<file path="src/rtl/usb_ep0_setup_rx_pkg.sv">
// ---------------------------------------------------------------------------
// usb_ep0_setup_rx_pkg
// Shared USB definitions for the endpoint-0 SETUP receive path:
//   - packet identifiers (SETUP, DATA0, DATA1)
//   - CRC16 constants (init, reflected polynomial, good-packet residual)
//   - bit positions of the fields inside a 24-bit token word
//   - SETUP receiver FSM state encoding and byte-count limits
// ---------------------------------------------------------------------------
package usb_ep0_setup_rx_pkg;

   localparam logic [7:0]  PID_SETUP           = 8'h2D;
   localparam logic [7:0]  PID_DATA0           = 8'hC3;
   localparam logic [7:0]  PID_DATA1           = 8'h4B;

   // Reflected (LSB-first) CRC16 register view: 0x8005 becomes 0xA001
   localparam logic [15:0] USB_CRC16_INIT      = 16'hFFFF;
   localparam logic [15:0] USB_CRC16_POLY_REFL = 16'hA001;
   localparam logic [15:0] USB_CRC16_RESIDUAL  = 16'hB001;

   // Token word layout: [7:0] PID, [14:8] ADDR, [18:15] ENDP, [23:19] CRC5
   localparam int TOK_PID_LSB  = 0;
   localparam int TOK_PID_MSB  = 7;
   localparam int TOK_ADDR_LSB = 8;
   localparam int TOK_ADDR_MSB = 14;
   localparam int TOK_ENDP_LSB = 15;
   localparam int TOK_ENDP_MSB = 18;
   localparam int TOK_CRC5_LSB = 19;
   localparam int TOK_CRC5_MSB = 23;

   // 8 request bytes + 2 CRC bytes; counter sticks one past that
   localparam logic [3:0]  CNT_FULL = 4'd10;
   localparam logic [3:0]  CNT_SAT  = 4'd11;

   typedef enum logic [1:0] {
      ST_IDLE      = 2'd0,
      ST_WAIT_DATA = 2'd1,
      ST_RX        = 2'd2
   } state_t;

endpackage

</file>
<file path="src/rtl/usb_ep0_setup_rx_crc16.sv">
// ---------------------------------------------------------------------------
// usb_ep0_setup_rx_crc16
// Combinational USB CRC16 update, one byte per call, LSB-first bit order,
// held in the reflected register form (poly 0x8005 -> 0xA001). Shared by the
// receive and transmit paths.
// Ports:
//   i_crc  [15:0]  current CRC register
//   i_byte [7:0]   byte to absorb (bit 0 is first on the wire)
//   o_crc  [15:0]  CRC register after absorbing i_byte
// ---------------------------------------------------------------------------
module usb_ep0_setup_rx_crc16
   import usb_ep0_setup_rx_pkg::*;
(
   input  logic [15:0] i_crc,
   input  logic [7:0]  i_byte,
   output logic [15:0] o_crc
);

   logic [15:0] w_acc;

   always_comb begin
      w_acc = i_crc ^ {8'h00, i_byte};
      for (int b = 0; b < 8; b++) begin
         if (w_acc[0]) begin
            w_acc = {1'b0, w_acc[15:1]} ^ USB_CRC16_POLY_REFL;
         end else begin
            w_acc = {1'b0, w_acc[15:1]};
         end
      end
   end

   assign o_crc = w_acc;

endmodule

</file>
<file path="src/rtl/usb_ep0_setup_rx.sv">
// ---------------------------------------------------------------------------
// usb_ep0_setup_rx
// Endpoint-0 SETUP receiver. Watches the token stream for a SETUP addressed
// to this device/endpoint, captures the following 8-byte DATA0 packet plus
// its CRC16, and on a clean packet publishes the request fields together
// with a one-cycle ACK request. Any rejected attempt raises SETUP_ERR.
// Ports:
//   i_usb_clkin       clock (60 MHz ULPI), single domain
//   i_rst             asynchronous active-high reset
//   i_dev_addr [6:0]  current device address
//   i_token [23:0]    {CRC5, ENDP, ADDR, PID}, valid with i_token_strb
//   i_token_strb      token valid pulse
//   i_data [7:0]      payload byte, valid with i_data_strb
//   i_data_strb       high on each byte cycle
//   i_data_end        pulse after the last byte of a good PHY packet
//   i_data_fail       pulse on PHY packet abort
//   i_pid [7:0]       data-packet PID, valid with i_data_strb
//   o_bm_req_type, o_b_request, o_w_value, o_w_index, o_w_length
//                     decoded request fields, held until the next valid SETUP
//   o_setup_valid     pulse: fields updated
//   o_setup_err       pulse: SETUP attempt rejected
//   o_ack_req         pulse to handshake transmitter, with o_setup_valid
//   o_next_toggle     expected data-stage toggle (1 = DATA1)
//   o_busy            receiver not idle
// ---------------------------------------------------------------------------
module usb_ep0_setup_rx
   import usb_ep0_setup_rx_pkg::*;
#(
   parameter int EP_NUM      = 0,
   parameter int TIMEOUT_CYC = 1024
)(
   input  logic        i_usb_clkin,
   input  logic        i_rst,
   input  logic [6:0]  i_dev_addr,
   input  logic [23:0] i_token,
   input  logic        i_token_strb,
   input  logic [7:0]  i_data,
   input  logic        i_data_strb,
   input  logic        i_data_end,
   input  logic        i_data_fail,
   input  logic [7:0]  i_pid,
   output logic [7:0]  o_bm_req_type,
   output logic [7:0]  o_b_request,
   output logic [15:0] o_w_value,
   output logic [15:0] o_w_index,
   output logic [15:0] o_w_length,
   output logic        o_setup_valid,
   output logic        o_setup_err,
   output logic        o_ack_req,
   output logic        o_next_toggle,
   output logic        o_busy
);

   localparam int               TMR_W   = $clog2(TIMEOUT_CYC + 1);
   localparam logic [TMR_W-1:0] TMR_MAX = TMR_W'(TIMEOUT_CYC);
   localparam logic [3:0]       EP_ID   = 4'(EP_NUM);

   function automatic logic [3:0] sat_inc(input logic [3:0] v);
      return (v == CNT_SAT) ? v : v + 4'd1;
   endfunction

   state_t            r_state;
   state_t            w_state_nxt;
   logic [TMR_W-1:0]  r_timer;
   logic [3:0]        r_cnt;
   logic [15:0]       r_crc;
   logic [15:0]       w_crc_nxt;
   logic [7:0]        r_buf [0:9];

   logic              w_tok_setup;
   logic              w_crc_ok;
   logic              w_restart;
   logic              w_first;
   logic              w_store;
   logic              w_tick;
   logic              w_evt_valid;
   logic              w_evt_err;

   logic [7:0]        r_bm_req_type;
   logic [7:0]        r_b_request;
   logic [15:0]       r_w_value;
   logic [15:0]       r_w_index;
   logic [15:0]       r_w_length;
   logic              r_setup_valid;
   logic              r_setup_err;
   logic              r_ack_req;
   logic              r_next_toggle;

   // Token CRC5 is already checked upstream
   logic              w_unused_tok_crc5;
   assign w_unused_tok_crc5 = ^i_token[TOK_CRC5_MSB:TOK_CRC5_LSB];

   assign w_tok_setup = i_token_strb
                      && (i_token[TOK_PID_MSB:TOK_PID_LSB]   == PID_SETUP)
                      && (i_token[TOK_ADDR_MSB:TOK_ADDR_LSB] == i_dev_addr)
                      && (i_token[TOK_ENDP_MSB:TOK_ENDP_LSB] == EP_ID);

   assign w_crc_ok = (r_crc == USB_CRC16_RESIDUAL);

   usb_ep0_setup_rx_crc16 u_crc (
      .i_crc  (r_crc),
      .i_byte (i_data),
      .o_crc  (w_crc_nxt)
   );

   // FSM state register
   always_ff @(posedge i_usb_clkin or posedge i_rst) begin
      if (i_rst) begin
         r_state <= ST_IDLE;
      end else begin
         r_state <= w_state_nxt;
      end
   end

   // FSM next state: token > fail > end/data > timeout
   always_comb begin
      w_state_nxt = r_state;
      case (r_state)
         ST_IDLE: begin
            if (w_tok_setup) w_state_nxt = ST_WAIT_DATA;
         end
         ST_WAIT_DATA: begin
            if (i_token_strb) begin
               w_state_nxt = w_tok_setup ? ST_WAIT_DATA : ST_IDLE;
            end else if (i_data_fail) begin
               w_state_nxt = ST_IDLE;
            end else if (i_data_strb) begin
               w_state_nxt = (i_pid == PID_DATA0) ? ST_RX : ST_IDLE;
            end else if (r_timer == TMR_MAX) begin
               w_state_nxt = ST_IDLE;
            end
         end
         ST_RX: begin
            if (i_token_strb) begin
               w_state_nxt = w_tok_setup ? ST_WAIT_DATA : ST_IDLE;
            end else if (i_data_fail || i_data_end) begin
               w_state_nxt = ST_IDLE;
            end
         end
         default: w_state_nxt = ST_IDLE;
      endcase
   end

   // FSM outputs: datapath strobes and pulse events, same priority as above
   always_comb begin
      w_restart   = 1'b0;
      w_first     = 1'b0;
      w_store     = 1'b0;
      w_tick      = 1'b0;
      w_evt_valid = 1'b0;
      w_evt_err   = 1'b0;
      case (r_state)
         ST_IDLE: begin
            w_restart = w_tok_setup;
         end
         ST_WAIT_DATA: begin
            if (i_token_strb) begin
               w_evt_err = 1'b1;
               w_restart = w_tok_setup;
            end else if (i_data_fail) begin
               w_evt_err = 1'b1;
            end else if (i_data_strb) begin
               if (i_pid == PID_DATA0) w_first   = 1'b1;
               else                    w_evt_err = 1'b1;
            end else if (r_timer == TMR_MAX) begin
               w_evt_err = 1'b1;
            end else begin
               w_tick = 1'b1;
            end
         end
         ST_RX: begin
            if (i_token_strb) begin
               w_evt_err = 1'b1;
               w_restart = w_tok_setup;
            end else if (i_data_fail) begin
               w_evt_err = 1'b1;
            end else if (i_data_end) begin
               if ((r_cnt == CNT_FULL) && w_crc_ok) w_evt_valid = 1'b1;
               else                                 w_evt_err   = 1'b1;
            end else if (i_data_strb) begin
               w_store = 1'b1;
            end
         end
         default: ;
      endcase
   end

   // Timer, byte counter and running CRC
   always_ff @(posedge i_usb_clkin or posedge i_rst) begin
      if (i_rst) begin
         r_timer <= '0;
         r_cnt   <= 4'd0;
         r_crc   <= USB_CRC16_INIT;
      end else if (w_restart) begin
         r_timer <= '0;
         r_cnt   <= 4'd0;
         r_crc   <= USB_CRC16_INIT;
      end else if (w_first || w_store) begin
         r_cnt   <= sat_inc(r_cnt);
         r_crc   <= w_crc_nxt;
      end else if (w_tick) begin
         r_timer <= r_timer + 1'b1;
      end
   end

   // Capture buffer; bytes beyond the CRC position only feed the CRC/count
   always_ff @(posedge i_usb_clkin) begin
      if ((w_first || w_store) && (r_cnt < CNT_FULL)) begin
         r_buf[r_cnt] <= i_data;
      end
   end

   // Output registers: pulses land one cycle after the deciding edge
   always_ff @(posedge i_usb_clkin or posedge i_rst) begin
      if (i_rst) begin
         r_bm_req_type <= 8'h00;
         r_b_request   <= 8'h00;
         r_w_value     <= 16'h0000;
         r_w_index     <= 16'h0000;
         r_w_length    <= 16'h0000;
         r_setup_valid <= 1'b0;
         r_setup_err   <= 1'b0;
         r_ack_req     <= 1'b0;
         r_next_toggle <= 1'b0;
      end else begin
         r_setup_valid <= w_evt_valid;
         r_ack_req     <= w_evt_valid;
         r_setup_err   <= w_evt_err;
         if (w_evt_valid) begin
            r_bm_req_type <= r_buf[0];
            r_b_request   <= r_buf[1];
            r_w_value     <= {r_buf[3], r_buf[2]};
            r_w_index     <= {r_buf[5], r_buf[4]};
            r_w_length    <= {r_buf[7], r_buf[6]};
            r_next_toggle <= 1'b1;
         end
      end
   end

   assign o_bm_req_type = r_bm_req_type;
   assign o_b_request   = r_b_request;
   assign o_w_value     = r_w_value;
   assign o_w_index     = r_w_index;
   assign o_w_length    = r_w_length;
   assign o_setup_valid = r_setup_valid;
   assign o_setup_err   = r_setup_err;
   assign o_ack_req     = r_ack_req;
   assign o_next_toggle = r_next_toggle;
   assign o_busy        = (r_state != ST_IDLE);

endmodule
</file>
<file path="config.mk">
export PLATFORM = ihp-sg13g2
export DESIGN_NAME = usb_ep0_setup_rx
export DESIGN_NICKNAME = d
export VERILOG_FILES = /design/src/rtl/usb_ep0_setup_rx_pkg.sv /design/src/rtl/usb_ep0_setup_rx_crc16.sv /design/src/rtl/usb_ep0_setup_rx.sv
export SDC_FILE = /design/constraint.sdc
export NUM_CORES = 1
export LEC_CHECK = 0
export BUFFER_PORTS_ARGS = -buffer_cell sg13g2_buf_2
export CAP_MARGIN = 10
export CORE_MARGIN = 18
export CORE_UTILIZATION = 40
export CTS_CLUSTER_DIAMETER = 60
export DETAILED_ROUTE_END_ITERATION = 7
export SLEW_MARGIN = 25
export SYNTH_ARGS = -nofsm -noshare
export SYNTH_HDL_FRONTEND = slang
export SYNTH_SLANG_ARGS = --single-unit
</file>
<file path="constraint.sdc">
create_clock -name i_usb_clkin -period 2.85 [get_ports i_usb_clkin]
set_clock_uncertainty 0.2 [all_clocks]
set_input_delay 0.1425 -clock i_usb_clkin [delete_from_list [all_inputs] [get_ports i_usb_clkin]]
set_output_delay 0.1425 -clock i_usb_clkin [all_outputs]
set_load 0.01 [all_outputs]
</file>
==> flow_summary_export.csv, run 1 <==
group,metric,value,unit
global_route,antenna_found_initial,0,
timing,setup_tns,0,ns
critical_path,crit_path_end_kind,"flop",
hold_path,hold_start,"i_token[18]",
clocking,cts_buffer_depth,3,
logic_synthesis,netlist_instances,520,
critical_path,criticalPathCategory,"input port to flop",
logic_synthesis,synthTopCellsByArea,"dfrbpq_1 (63%), mux2_1 (18%), xnor2_1 (2.9%), xor2_1 (1.7%), nand2_1 (1.4%)",
floorplan,core_area,30900,um2
drt,dr_wl_metal3,10.5,mm
clocking,htreeDepth,5,
floorplan,pin_count,122,
logic_synthesis,synth_warnings,1,
hold_path,min_path_type,"input port to flop",
finish,syn_to_final_growth,26.3,%
logic_synthesis,synth_cell_types,29,
drt,route.detailed.drc,0,
global_route,grt_pass1_vias,4862,
power_and_ir_drop,pwr_density_cell,354,nW/um2
status,violations,"max-fanout violations",
drt,drtIter0Drc,247,
logic_synthesis,yosysTopAreaCellShare,63.3,%
timing,whs,0.0118,ns
critical_path,worst-path-max-fanout,7,
clocking,cts_hold_buf,19,
floorplan,die_h,214,um
critical_path,cp-startpoint,"i_data_fail",
global_route,grt_max_degree,17,
floorplan,start_util,41.1,%
timing,tightest_slew,0.540,ns
timing,setup_viol,0,
floorplan,dieArea,45900,um2
timing,rsz0062_at_grt,"no",
finish,num_antenna_cells,0,
drt,vias,4459,
timing,fanout_violations,1,
job,cap_violations,0,
timing,period_minus_slack,2.27,ns
timing,hold_viol_final,0,
clocking,post_cts_resized,0,
drt,firstDrtPassIters,4,
placement,hpwl,17.1,mm
critical_path,r2r_slack,0.87,ns
power_and_ir_drop,p_leak,1050,nW
drt,wl_per_cell,28.9,um
logic_synthesis,synth-seq-cells,164,
timing,maxSlewViolCount,0,
critical_path,required,2.91,ns
drt,drt-vias-per-instance,5.66,
floorplan,placementRows,46,
drt,drt-metal2-wl,11.9,mm
placement,gp_congestion,0.596,
finish,drive_above_1_share,22.1,%
drt,postRouteAntennaNets,0,
drt,finalWirelength,22.8,mm
placement,io_buffers,116,
floorplan,tap_cells,0,
clocking,cts_tree,"done",
critical_path,reg2reg_from,"r_crc[4]",
clocking,cts.sinks,164,
global_route,grt_first_pass_wirelength,34.5,mm
power_and_ir_drop,ir_drop,0.00707,V
status,status,"finished with violations",
global_route,grtUsageTotal,6.69,%
floorplan,die_w,214,um
clocking,clk_pin_slew,0.03,ns
clocking,cts_made_buffers,49,
logic_synthesis,avgSynthCellArea,24.4,um2
critical_path,cp_data_arrival_time,2.33,ns
logic_synthesis,synth_top_area_cell,"dfrbpq_1",
critical_path,start_kind,"input port",
finish,fin_nets,839,
clocking,clk_latency,0.37,ns
drt,wl_metal4,393,um
timing,period_share,79.8,%
timing,timing.fmax,440,MHz
logic_synthesis,synth-seq-area-share,63.3,%
clocking,cts-root-buf,"buf_8",
timing,relSlewSlack,78.5,%
clocking,cts_setup_buffers,0,
global_route,grt_overflow,0,
logic_synthesis,synth_flop_cell,"dfrbpq_1",
logic_synthesis,syn_area,12700,um2
## critical path: stages
cell,delay (ns)
dlygate4sd3_1,0.36
buf_2,0.08
nor2_1,0.05
dlygate4sd3_1,0.41
nand2_1,0.08
o21ai_1,0.15
and2_1,0.19
buf_1,0.17
nand3_1,0.32
buf_1,0.21
mux2_1,0.16
## layer usage
metal | track usage (%) | vias to the layer above | share of wire (%)
Metal1 | - | 2399 | -
Metal2 | 16.2 | 2000 | 52
Metal3 | 11.0 | 60 | 46
Metal4 | 0.126 | 0 | 1.7
Metal5 | 0 | - | 0
## cells in the mapped netlist (7+ instances only)
master    instances
and2_1            7
buf_2            17
dfrbpq_1        164
inv_1            14
mux2_1          129
nand2_1          24
nand3_1          18
nand4_1          13
nor2_1           24
nor4_1            7
o21ai_1          18
xnor2_1          25
xor2_1           15
## where the power goes
group	internal (W)	switching [W]	total, W
registers	0.00312	0.00000451	0.00313
logic	0.0000629	0.0000863	0.000149
clock network	0.00167	0.000727	0.00240
total	0.00485	0.000818	0.00567
## sequential cells by signal, summed over array words and instances, names as in the netlist, 2 cells and up
| signal | cells |
|---|---|
| r_cnt | 4 |
| r_crc | 16 |
| r_timer | 11 |
| r_state | 2 |
| o_bm_req_type | 8 |
| o_w_value | 16 |
| o_w_length | 16 |
| o_w_index | 16 |
| o_b_request | 8 |
| r_buf | 64 |
## worst paths after layout
kind	endpoint	cells after the start
max in group asynchronous	r_timer[4]	6
worst min-delay path	r_timer[3]	6
min in group asynchronous	o_w_length[11]	3
worst max register to register	o_w_index[2]	8
worst min register to register	o_next_toggle	1
worst max-delay path	r_buf[3][2]	11
## cell families after synthesis
logic type                share of synthesized area, %
AOI/OAI and AO/OA                                 1.92
other                                           0.0572
DFF                                               63.3
and+or+nand+nor                                   8.12
muxes                                             18.4
xor gates and xnor gates                          4.57
buffers and inverters                             3.62
## placed cells by master, fill, tap and decap left out
cell           instances
a21o_1                 2
a21oi_1                6
and2_1                 7
and3_1                 1
buf_1                 43
buf_16                16
buf_2                121
buf_8                 33
dfrbpq_1             164
dlygate4sd3_1         20
inv_1                 18
mux2_1               129
nand2_1               24
nand2b_1               3
nand3_1               18
nand3b_1               1
nand4_1               13
nor2_1                24
nor2b_1                5
nor2b_2                1
nor3_1                 2
nor3_2                 1
nor4_1                 7
nor4_2                 2
o21ai_1               18
or2_1                  4
or3_1                  1
tiehi                 64
xnor2_1               25
xor2_1                15
## through the flow
stage / utilization, % / instance area, um2 / std cells / setup slack, ns / total power [W]
after global routing: 51.9 / 16000 / 788 / 0.400 / 0.00582
after global placement: 45.9 / 14200 / 715 / 0.803 / 0.00328
after floorplan: - / 13200 / 583 / 0.578 / 0.00324
after detailed placement: 45.9 / 14200 / 715 / 0.771 / 0.00328
after CTS: 51.9 / 16000 / 787 / 0.591 / 0.00569
final: 51.9 / 16000 / 788 / 0.576 / 0.00567
## layout make-up
class / instances / area, um2
fill: 1639 / 14800
sequential: 164 / 8030
multi-input combinational: 309 / 4190
timing repair buffer: 184 / 1740
clock buffer: 49 / 1500
tie: 64 / 464
inverter: 14 / 76.2
clock inverter: 4 / 21.8
Power figures use the tool's default switching activity.
==> run 2, diff against run 1 <==
- clock period: 2.85 -> 1.85 ns (I/O delays scaled with it)
==> flow_summary_export.csv, run 2 (synthesized netlist as in run 1, its figures left out) <==
group,metric,value,unit
timing,hold_viol_final,0,
finish,drive_above_1_share,24.4,%
drt,drtIter0Drc,202,
critical_path,start_kind,"flop",
critical_path,required,1.89,ns
finish,fill_cells,1580,
clocking,cts-root-buf,"buf_8",
timing,period_minus_slack,1.79,ns
timing,tightest_slew,0.305,ns
floorplan,start_util,41.1,%
timing,fanout_violations,1,
drt,drt-vias-per-instance,5.60,
placement,hpwl,17.2,mm
floorplan,die_w,214,um
drt,route.detailed.drc,0,
clocking,htreeDepth,5,
clocking,cts.sinks,164,
finish,layout_commonest_cell,"dfrbpq_1",
finish,largest_reg_flops,64,
timing,period_share,96.7,%
clocking,cts_made_buffers,49,
finish,num_antenna_cells,0,
finish,final_cell_mix,"dfrbpq_1 (157), mux2_1 (129), buf_2 (128)",
clocking,clk_latency,0.37,ns
power_and_ir_drop,pwr_density_cell,534,nW/um2
finish,fin_util,53.1,%
floorplan,dieArea,45900,um2
critical_path,worst-path-max-fanout,8,
drt,firstDrtPassIters,4,
placement,gp_congestion,0.606,
power_and_ir_drop,ir_drop,0.00655,V
floorplan,tap_cells,0,
hold_path,min_path_cells,3,
floorplan,die_h,214,um
critical_path,critical-path-top-delay-family,"simple AND/OR/NAND/NOR gates",
clocking,clk_pin_slew,0.03,ns
job,cap_violations,0,
drt,finalWirelength,23.5,mm
timing,setup_viol,0,
drt,vias,4566,
clocking,cts_buffer_depth,3,
global_route,antenna_found_initial,0,
drt,wl_per_cell,28.8,um
placement,placedCellCount,725,
timing,maxSlewViolCount,0,
power_and_ir_drop,p_leak,1040,nW
placement,io_buffers,116,
status,violations,"max-fanout violations",
finish,regMostFlops,"r_buf",
floorplan,placementRows,46,
critical_path,r2r_cells,9,
clocking,cts_tree,"done",
hold_path,min_path_type,"input port to flop",
critical_path,path_buf_inv,4,
critical_path,crit_path_end_kind,"flop",
critical_path,cp.depth,9,
critical_path,slowest_stage,"nand4_1",
global_route,grt_first_pass_wirelength,35.8,mm
timing,timing.fmax,559,MHz
finish,fin_nets,866,
finish,final_cells,815,
status,status,"finished with violations",
critical_path,path_cells,"nand4_1 > nor4_2 > nand3_1 > nor4_2 > buf_2 > buf_8 > buf_8 > buf_1 > mux2_1",
critical_path,max_stage_delay,0.20,ns
timing,relSlewSlack,87.9,%
finish,syn_to_final_growth,29.3,%
global_route,grt_pass1_vias,5019,
drt,postRouteAntennaNets,0,
global_route,grtUsageTotal,6.89,%
critical_path,criticalPathCategory,"flop to flop",
global_route,grt_max_degree,17,
floorplan,pin_count,122,
critical_path,cp_data_arrival_time,1.83,ns
global_route,grt_overflow,0,
floorplan,core_area,30900,um2
power_and_ir_drop,finalPower,0.00877,W
## run 2: power by group
part           internal [W]  total (W)  switching [W]
Sequential          0.00481    0.00482     0.00000638
Clock               0.00257    0.00371        0.00114
Combinational      0.000102   0.000239       0.000136
Total               0.00748    0.00877        0.00129
## run 2: final timing paths
kind	startpoint	end	slack, ns
setup / recovery	r_crc[9]	o_b_request[7]	0.06
hold / removal	i_data[1]	r_buf[5][1]	0.02
setup reg to reg	r_crc[9]	o_b_request[7]	0.06
hold reg to reg	r_crc[2]	r_crc[2]	0.10
max in group asynchronous	i_rst	o_bm_req_type[6]	0.78
min in group asynchronous	i_rst	o_w_length[14]	0.17
## run 2: per-layer routing
layer   vias up  routed length [um]  track usage, %
Metal2     2061               12600            16.8
Metal5        -                   0               0
Metal3       47               10700            11.3
Metal4        0                 214               0
Metal1     2458                   -               -
## run 2: cell type report
type	count	area [um2]	area share [%]
Timing Repair Buffer	211	2070	12.6
Clock buffer	49	1500	9.17
Inverter	14	78.0	0.475
Multi-Input combinational cell	309	4230	25.8
Sequential cell	164	8050	49.0
Tie cell	64	464	2.83
Clock inverter	4	21.8	0.133
## run 2: stage by stage
| stage | hold slack, ns | TNS (ns) | area [um2] | setup slack [ns] |
|---|---|---|---|---|
| final | 0.0233 | 0 | 16400 | 0.0608 |
| after global routing | 0.0397 | -0.0357 | 16400 | -0.0187 |
| after CTS | 0.0109 | 0 | 16400 | 0.0141 |
| after detailed placement | 0.0876 | -2.96 | 14300 | -0.127 |
| after global placement | 0.0847 | -0.470 | 14300 | -0.0496 |
| after floorplan | 0.0362 | 0 | 13200 | 0.336 |
## run 2: what timing repair did
item,CTS,global route
gates cloned,0,0
hold endpoints to repair,83,0
pin swaps,2,6
hold buffers,26,0
endpoints found under the setup margin,49,87
setup buffers,10,2
resized for setup,4,16
## run 2: tightest hold or removal path, stage by stage
cell	delay (ns)
buf_2	0.08
buf_1	0.22
mux2_1	0.16
==> run 3, diff against run 2 <==
- CORE_ASPECT_RATIO: not set -> 1.75
==> flow_summary_export.csv, run 3 (synthesized netlist as in run 1, its figures left out) <==
group,metric,value,unit
status,status,"finished with violations",
status,violations,"max-fanout violations",
critical_path,crit_path_end_kind,"flop",
clocking,cts_tree,"done",
power_and_ir_drop,pwr_density_cell,529,nW/um2
critical_path,criticalPathCategory,"input port to flop",
timing,tightest_slew,0.316,ns
drt,dr_wl_metal3,9.23,mm
timing,timing.fmax,566,MHz
global_route,grt_max_degree,17,
timing,period_minus_slack,1.77,ns
floorplan,tap_cells,0,
timing,whs,0.0324,ns
timing,hold_viol_final,0,
clocking,cts-root-buf,"buf_8",
drt,drt-metal2-wl,14.2,mm
critical_path,cp_data_arrival_time,1.81,ns
finish,drive_above_1_share,23.1,%
clocking,cts_made_buffers,49,
timing,period_share,95.5,%
timing,relSlewSlack,87.4,%
drt,wl_per_cell,29.0,um
critical_path,worst-path-max-fanout,5,
floorplan,start_util,40.3,%
finish,regMostFlops,"r_buf",
clocking,cts.sinks,164,
power_and_ir_drop,p_leak,1060,nW
finish,syn_to_final_growth,30.9,%
placement,gp_congestion,0.579,
floorplan,core_area,31500,um2
clocking,clk_latency,0.36,ns
clocking,cts_buffer_depth,3,
finish,fin_nets,873,
timing,fanout_violations,1,
floorplan,pin_count,122,
finish,final_cells,822,
drt,route.detailed.drc,0,
placement,hpwl,17.5,mm
power_and_ir_drop,ir_drop,0.00481,V
floorplan,die_w,171,um
global_route,grt_pass1_vias,5010,
global_route,antenna_found_initial,0,
finish,largest_reg_flops,64,
finish,num_antenna_cells,0,
timing,maxSlewViolCount,0,
timing,setup_tns,0,ns
placement,io_buffers,116,
finish,layout_commonest_cell,"dfrbpq_1",
global_route,grt_overflow,0,
drt,postRouteAntennaNets,0,
drt,vias,4681,
job,cap_violations,0,
finish,final_cell_mix,"dfrbpq_1 (164), mux2_1 (129), buf_2 (126)",
clocking,htreeDepth,5,
critical_path,required,1.89,ns
global_route,grtUsageTotal,6.98,%
critical_path,start_kind,"input port",
drt,wl_metal4,425,um
drt,firstDrtPassIters,4,
drt,drt-vias-per-instance,5.69,
global_route,grt_first_pass_wirelength,36.2,mm
clocking,clk_pin_slew,0.03,ns
floorplan,die_h,272,um
placement,placed_area,14400,um2
timing,setup_viol,0,
floorplan,placementRows,62,
finish,final_area,16600,um2
hold_path,min_path_type,"input port to flop",
drt,drtIter0Drc,189,
placement,placedCellCount,723,
drt,finalWirelength,23.8,mm
floorplan,dieArea,46400,um2
## run 3: worst paths after layout
| kind | start | endpoint | slack (ns) | cells after the start |
|---|---|---|---|---|
| worst max-delay path | i_pid[3] | r_cnt[3] | 0.08 | 10 |
| worst min-delay path | i_token[1] | r_crc[14] | 0.03 | 7 |
| worst max register to register | r_state[0] | r_cnt[3] | 0.10 | 8 |
| worst min register to register | r_crc[10] | r_crc[10] | 0.10 | 2 |
| max in group asynchronous | i_rst | o_w_value[10] | 0.76 | 5 |
| min in group asynchronous | i_rst | o_w_value[5] | 0.20 | 3 |
## run 3: area by class of cell
class                           count  area, um2
Tie cell                           64        464
Timing Repair Buffer              218       2300
Inverter                           14       78.0
Multi-Input combinational cell    309       4220
Fill cell                        1648      14900
Clock buffer                       49       1500
Sequential cell                   164       8030
Clock inverter                      4       21.8
## run 3: critical path, stage by stage
cell and delay [ns]:
dlygate4sd3_1 0.36, buf_2 0.08, nor2_1 0.05, nand4_1 0.21, o21ai_1 0.19, buf_2 0.14, nand4_1 0.11, xor2_1 0.12
nor2_1 0.07, dlygate4sd3_1 0.37
## run 3: through the flow
step	worst slack (ns)	util, %	total power (W)
after floorplan	0.336	-	0.00498
after global placement	0.0896	45.6	0.00505
after detailed placement	0.0964	45.6	0.00506
after CTS	0.0367	52.6	0.00883
after global routing	-0.00266	52.7	0.00901
final	0.0834	52.7	0.00879
## run 3: power breakdown
part / switching [W] / internal [W] / total (W)
clock: 0.00114 / 0.00257 / 0.00371
combinational: 0.000139 / 0.000122 / 0.000262
sequential: 0.00000600 / 0.00481 / 0.00482
total: 0.00129 / 0.00750 / 0.00879
## run 3: routing by layer
metal	up-vias	GRT usage, %	share of wire (%)
Metal2	2130	19.2	59
Metal4	4	0.0580	1.8
Metal5	-	0	0.038
Metal3	78	9.65	39
Metal1	2469	-	-
## run 3: repair_timing
action | CTS | global route
endpoints found under the hold margin | 77 | 0
setup endpoints to repair | 0 | 11
hold buffers | 41 | 0
gates resized for setup | 0 | 3
setup buffers | 0 | 5
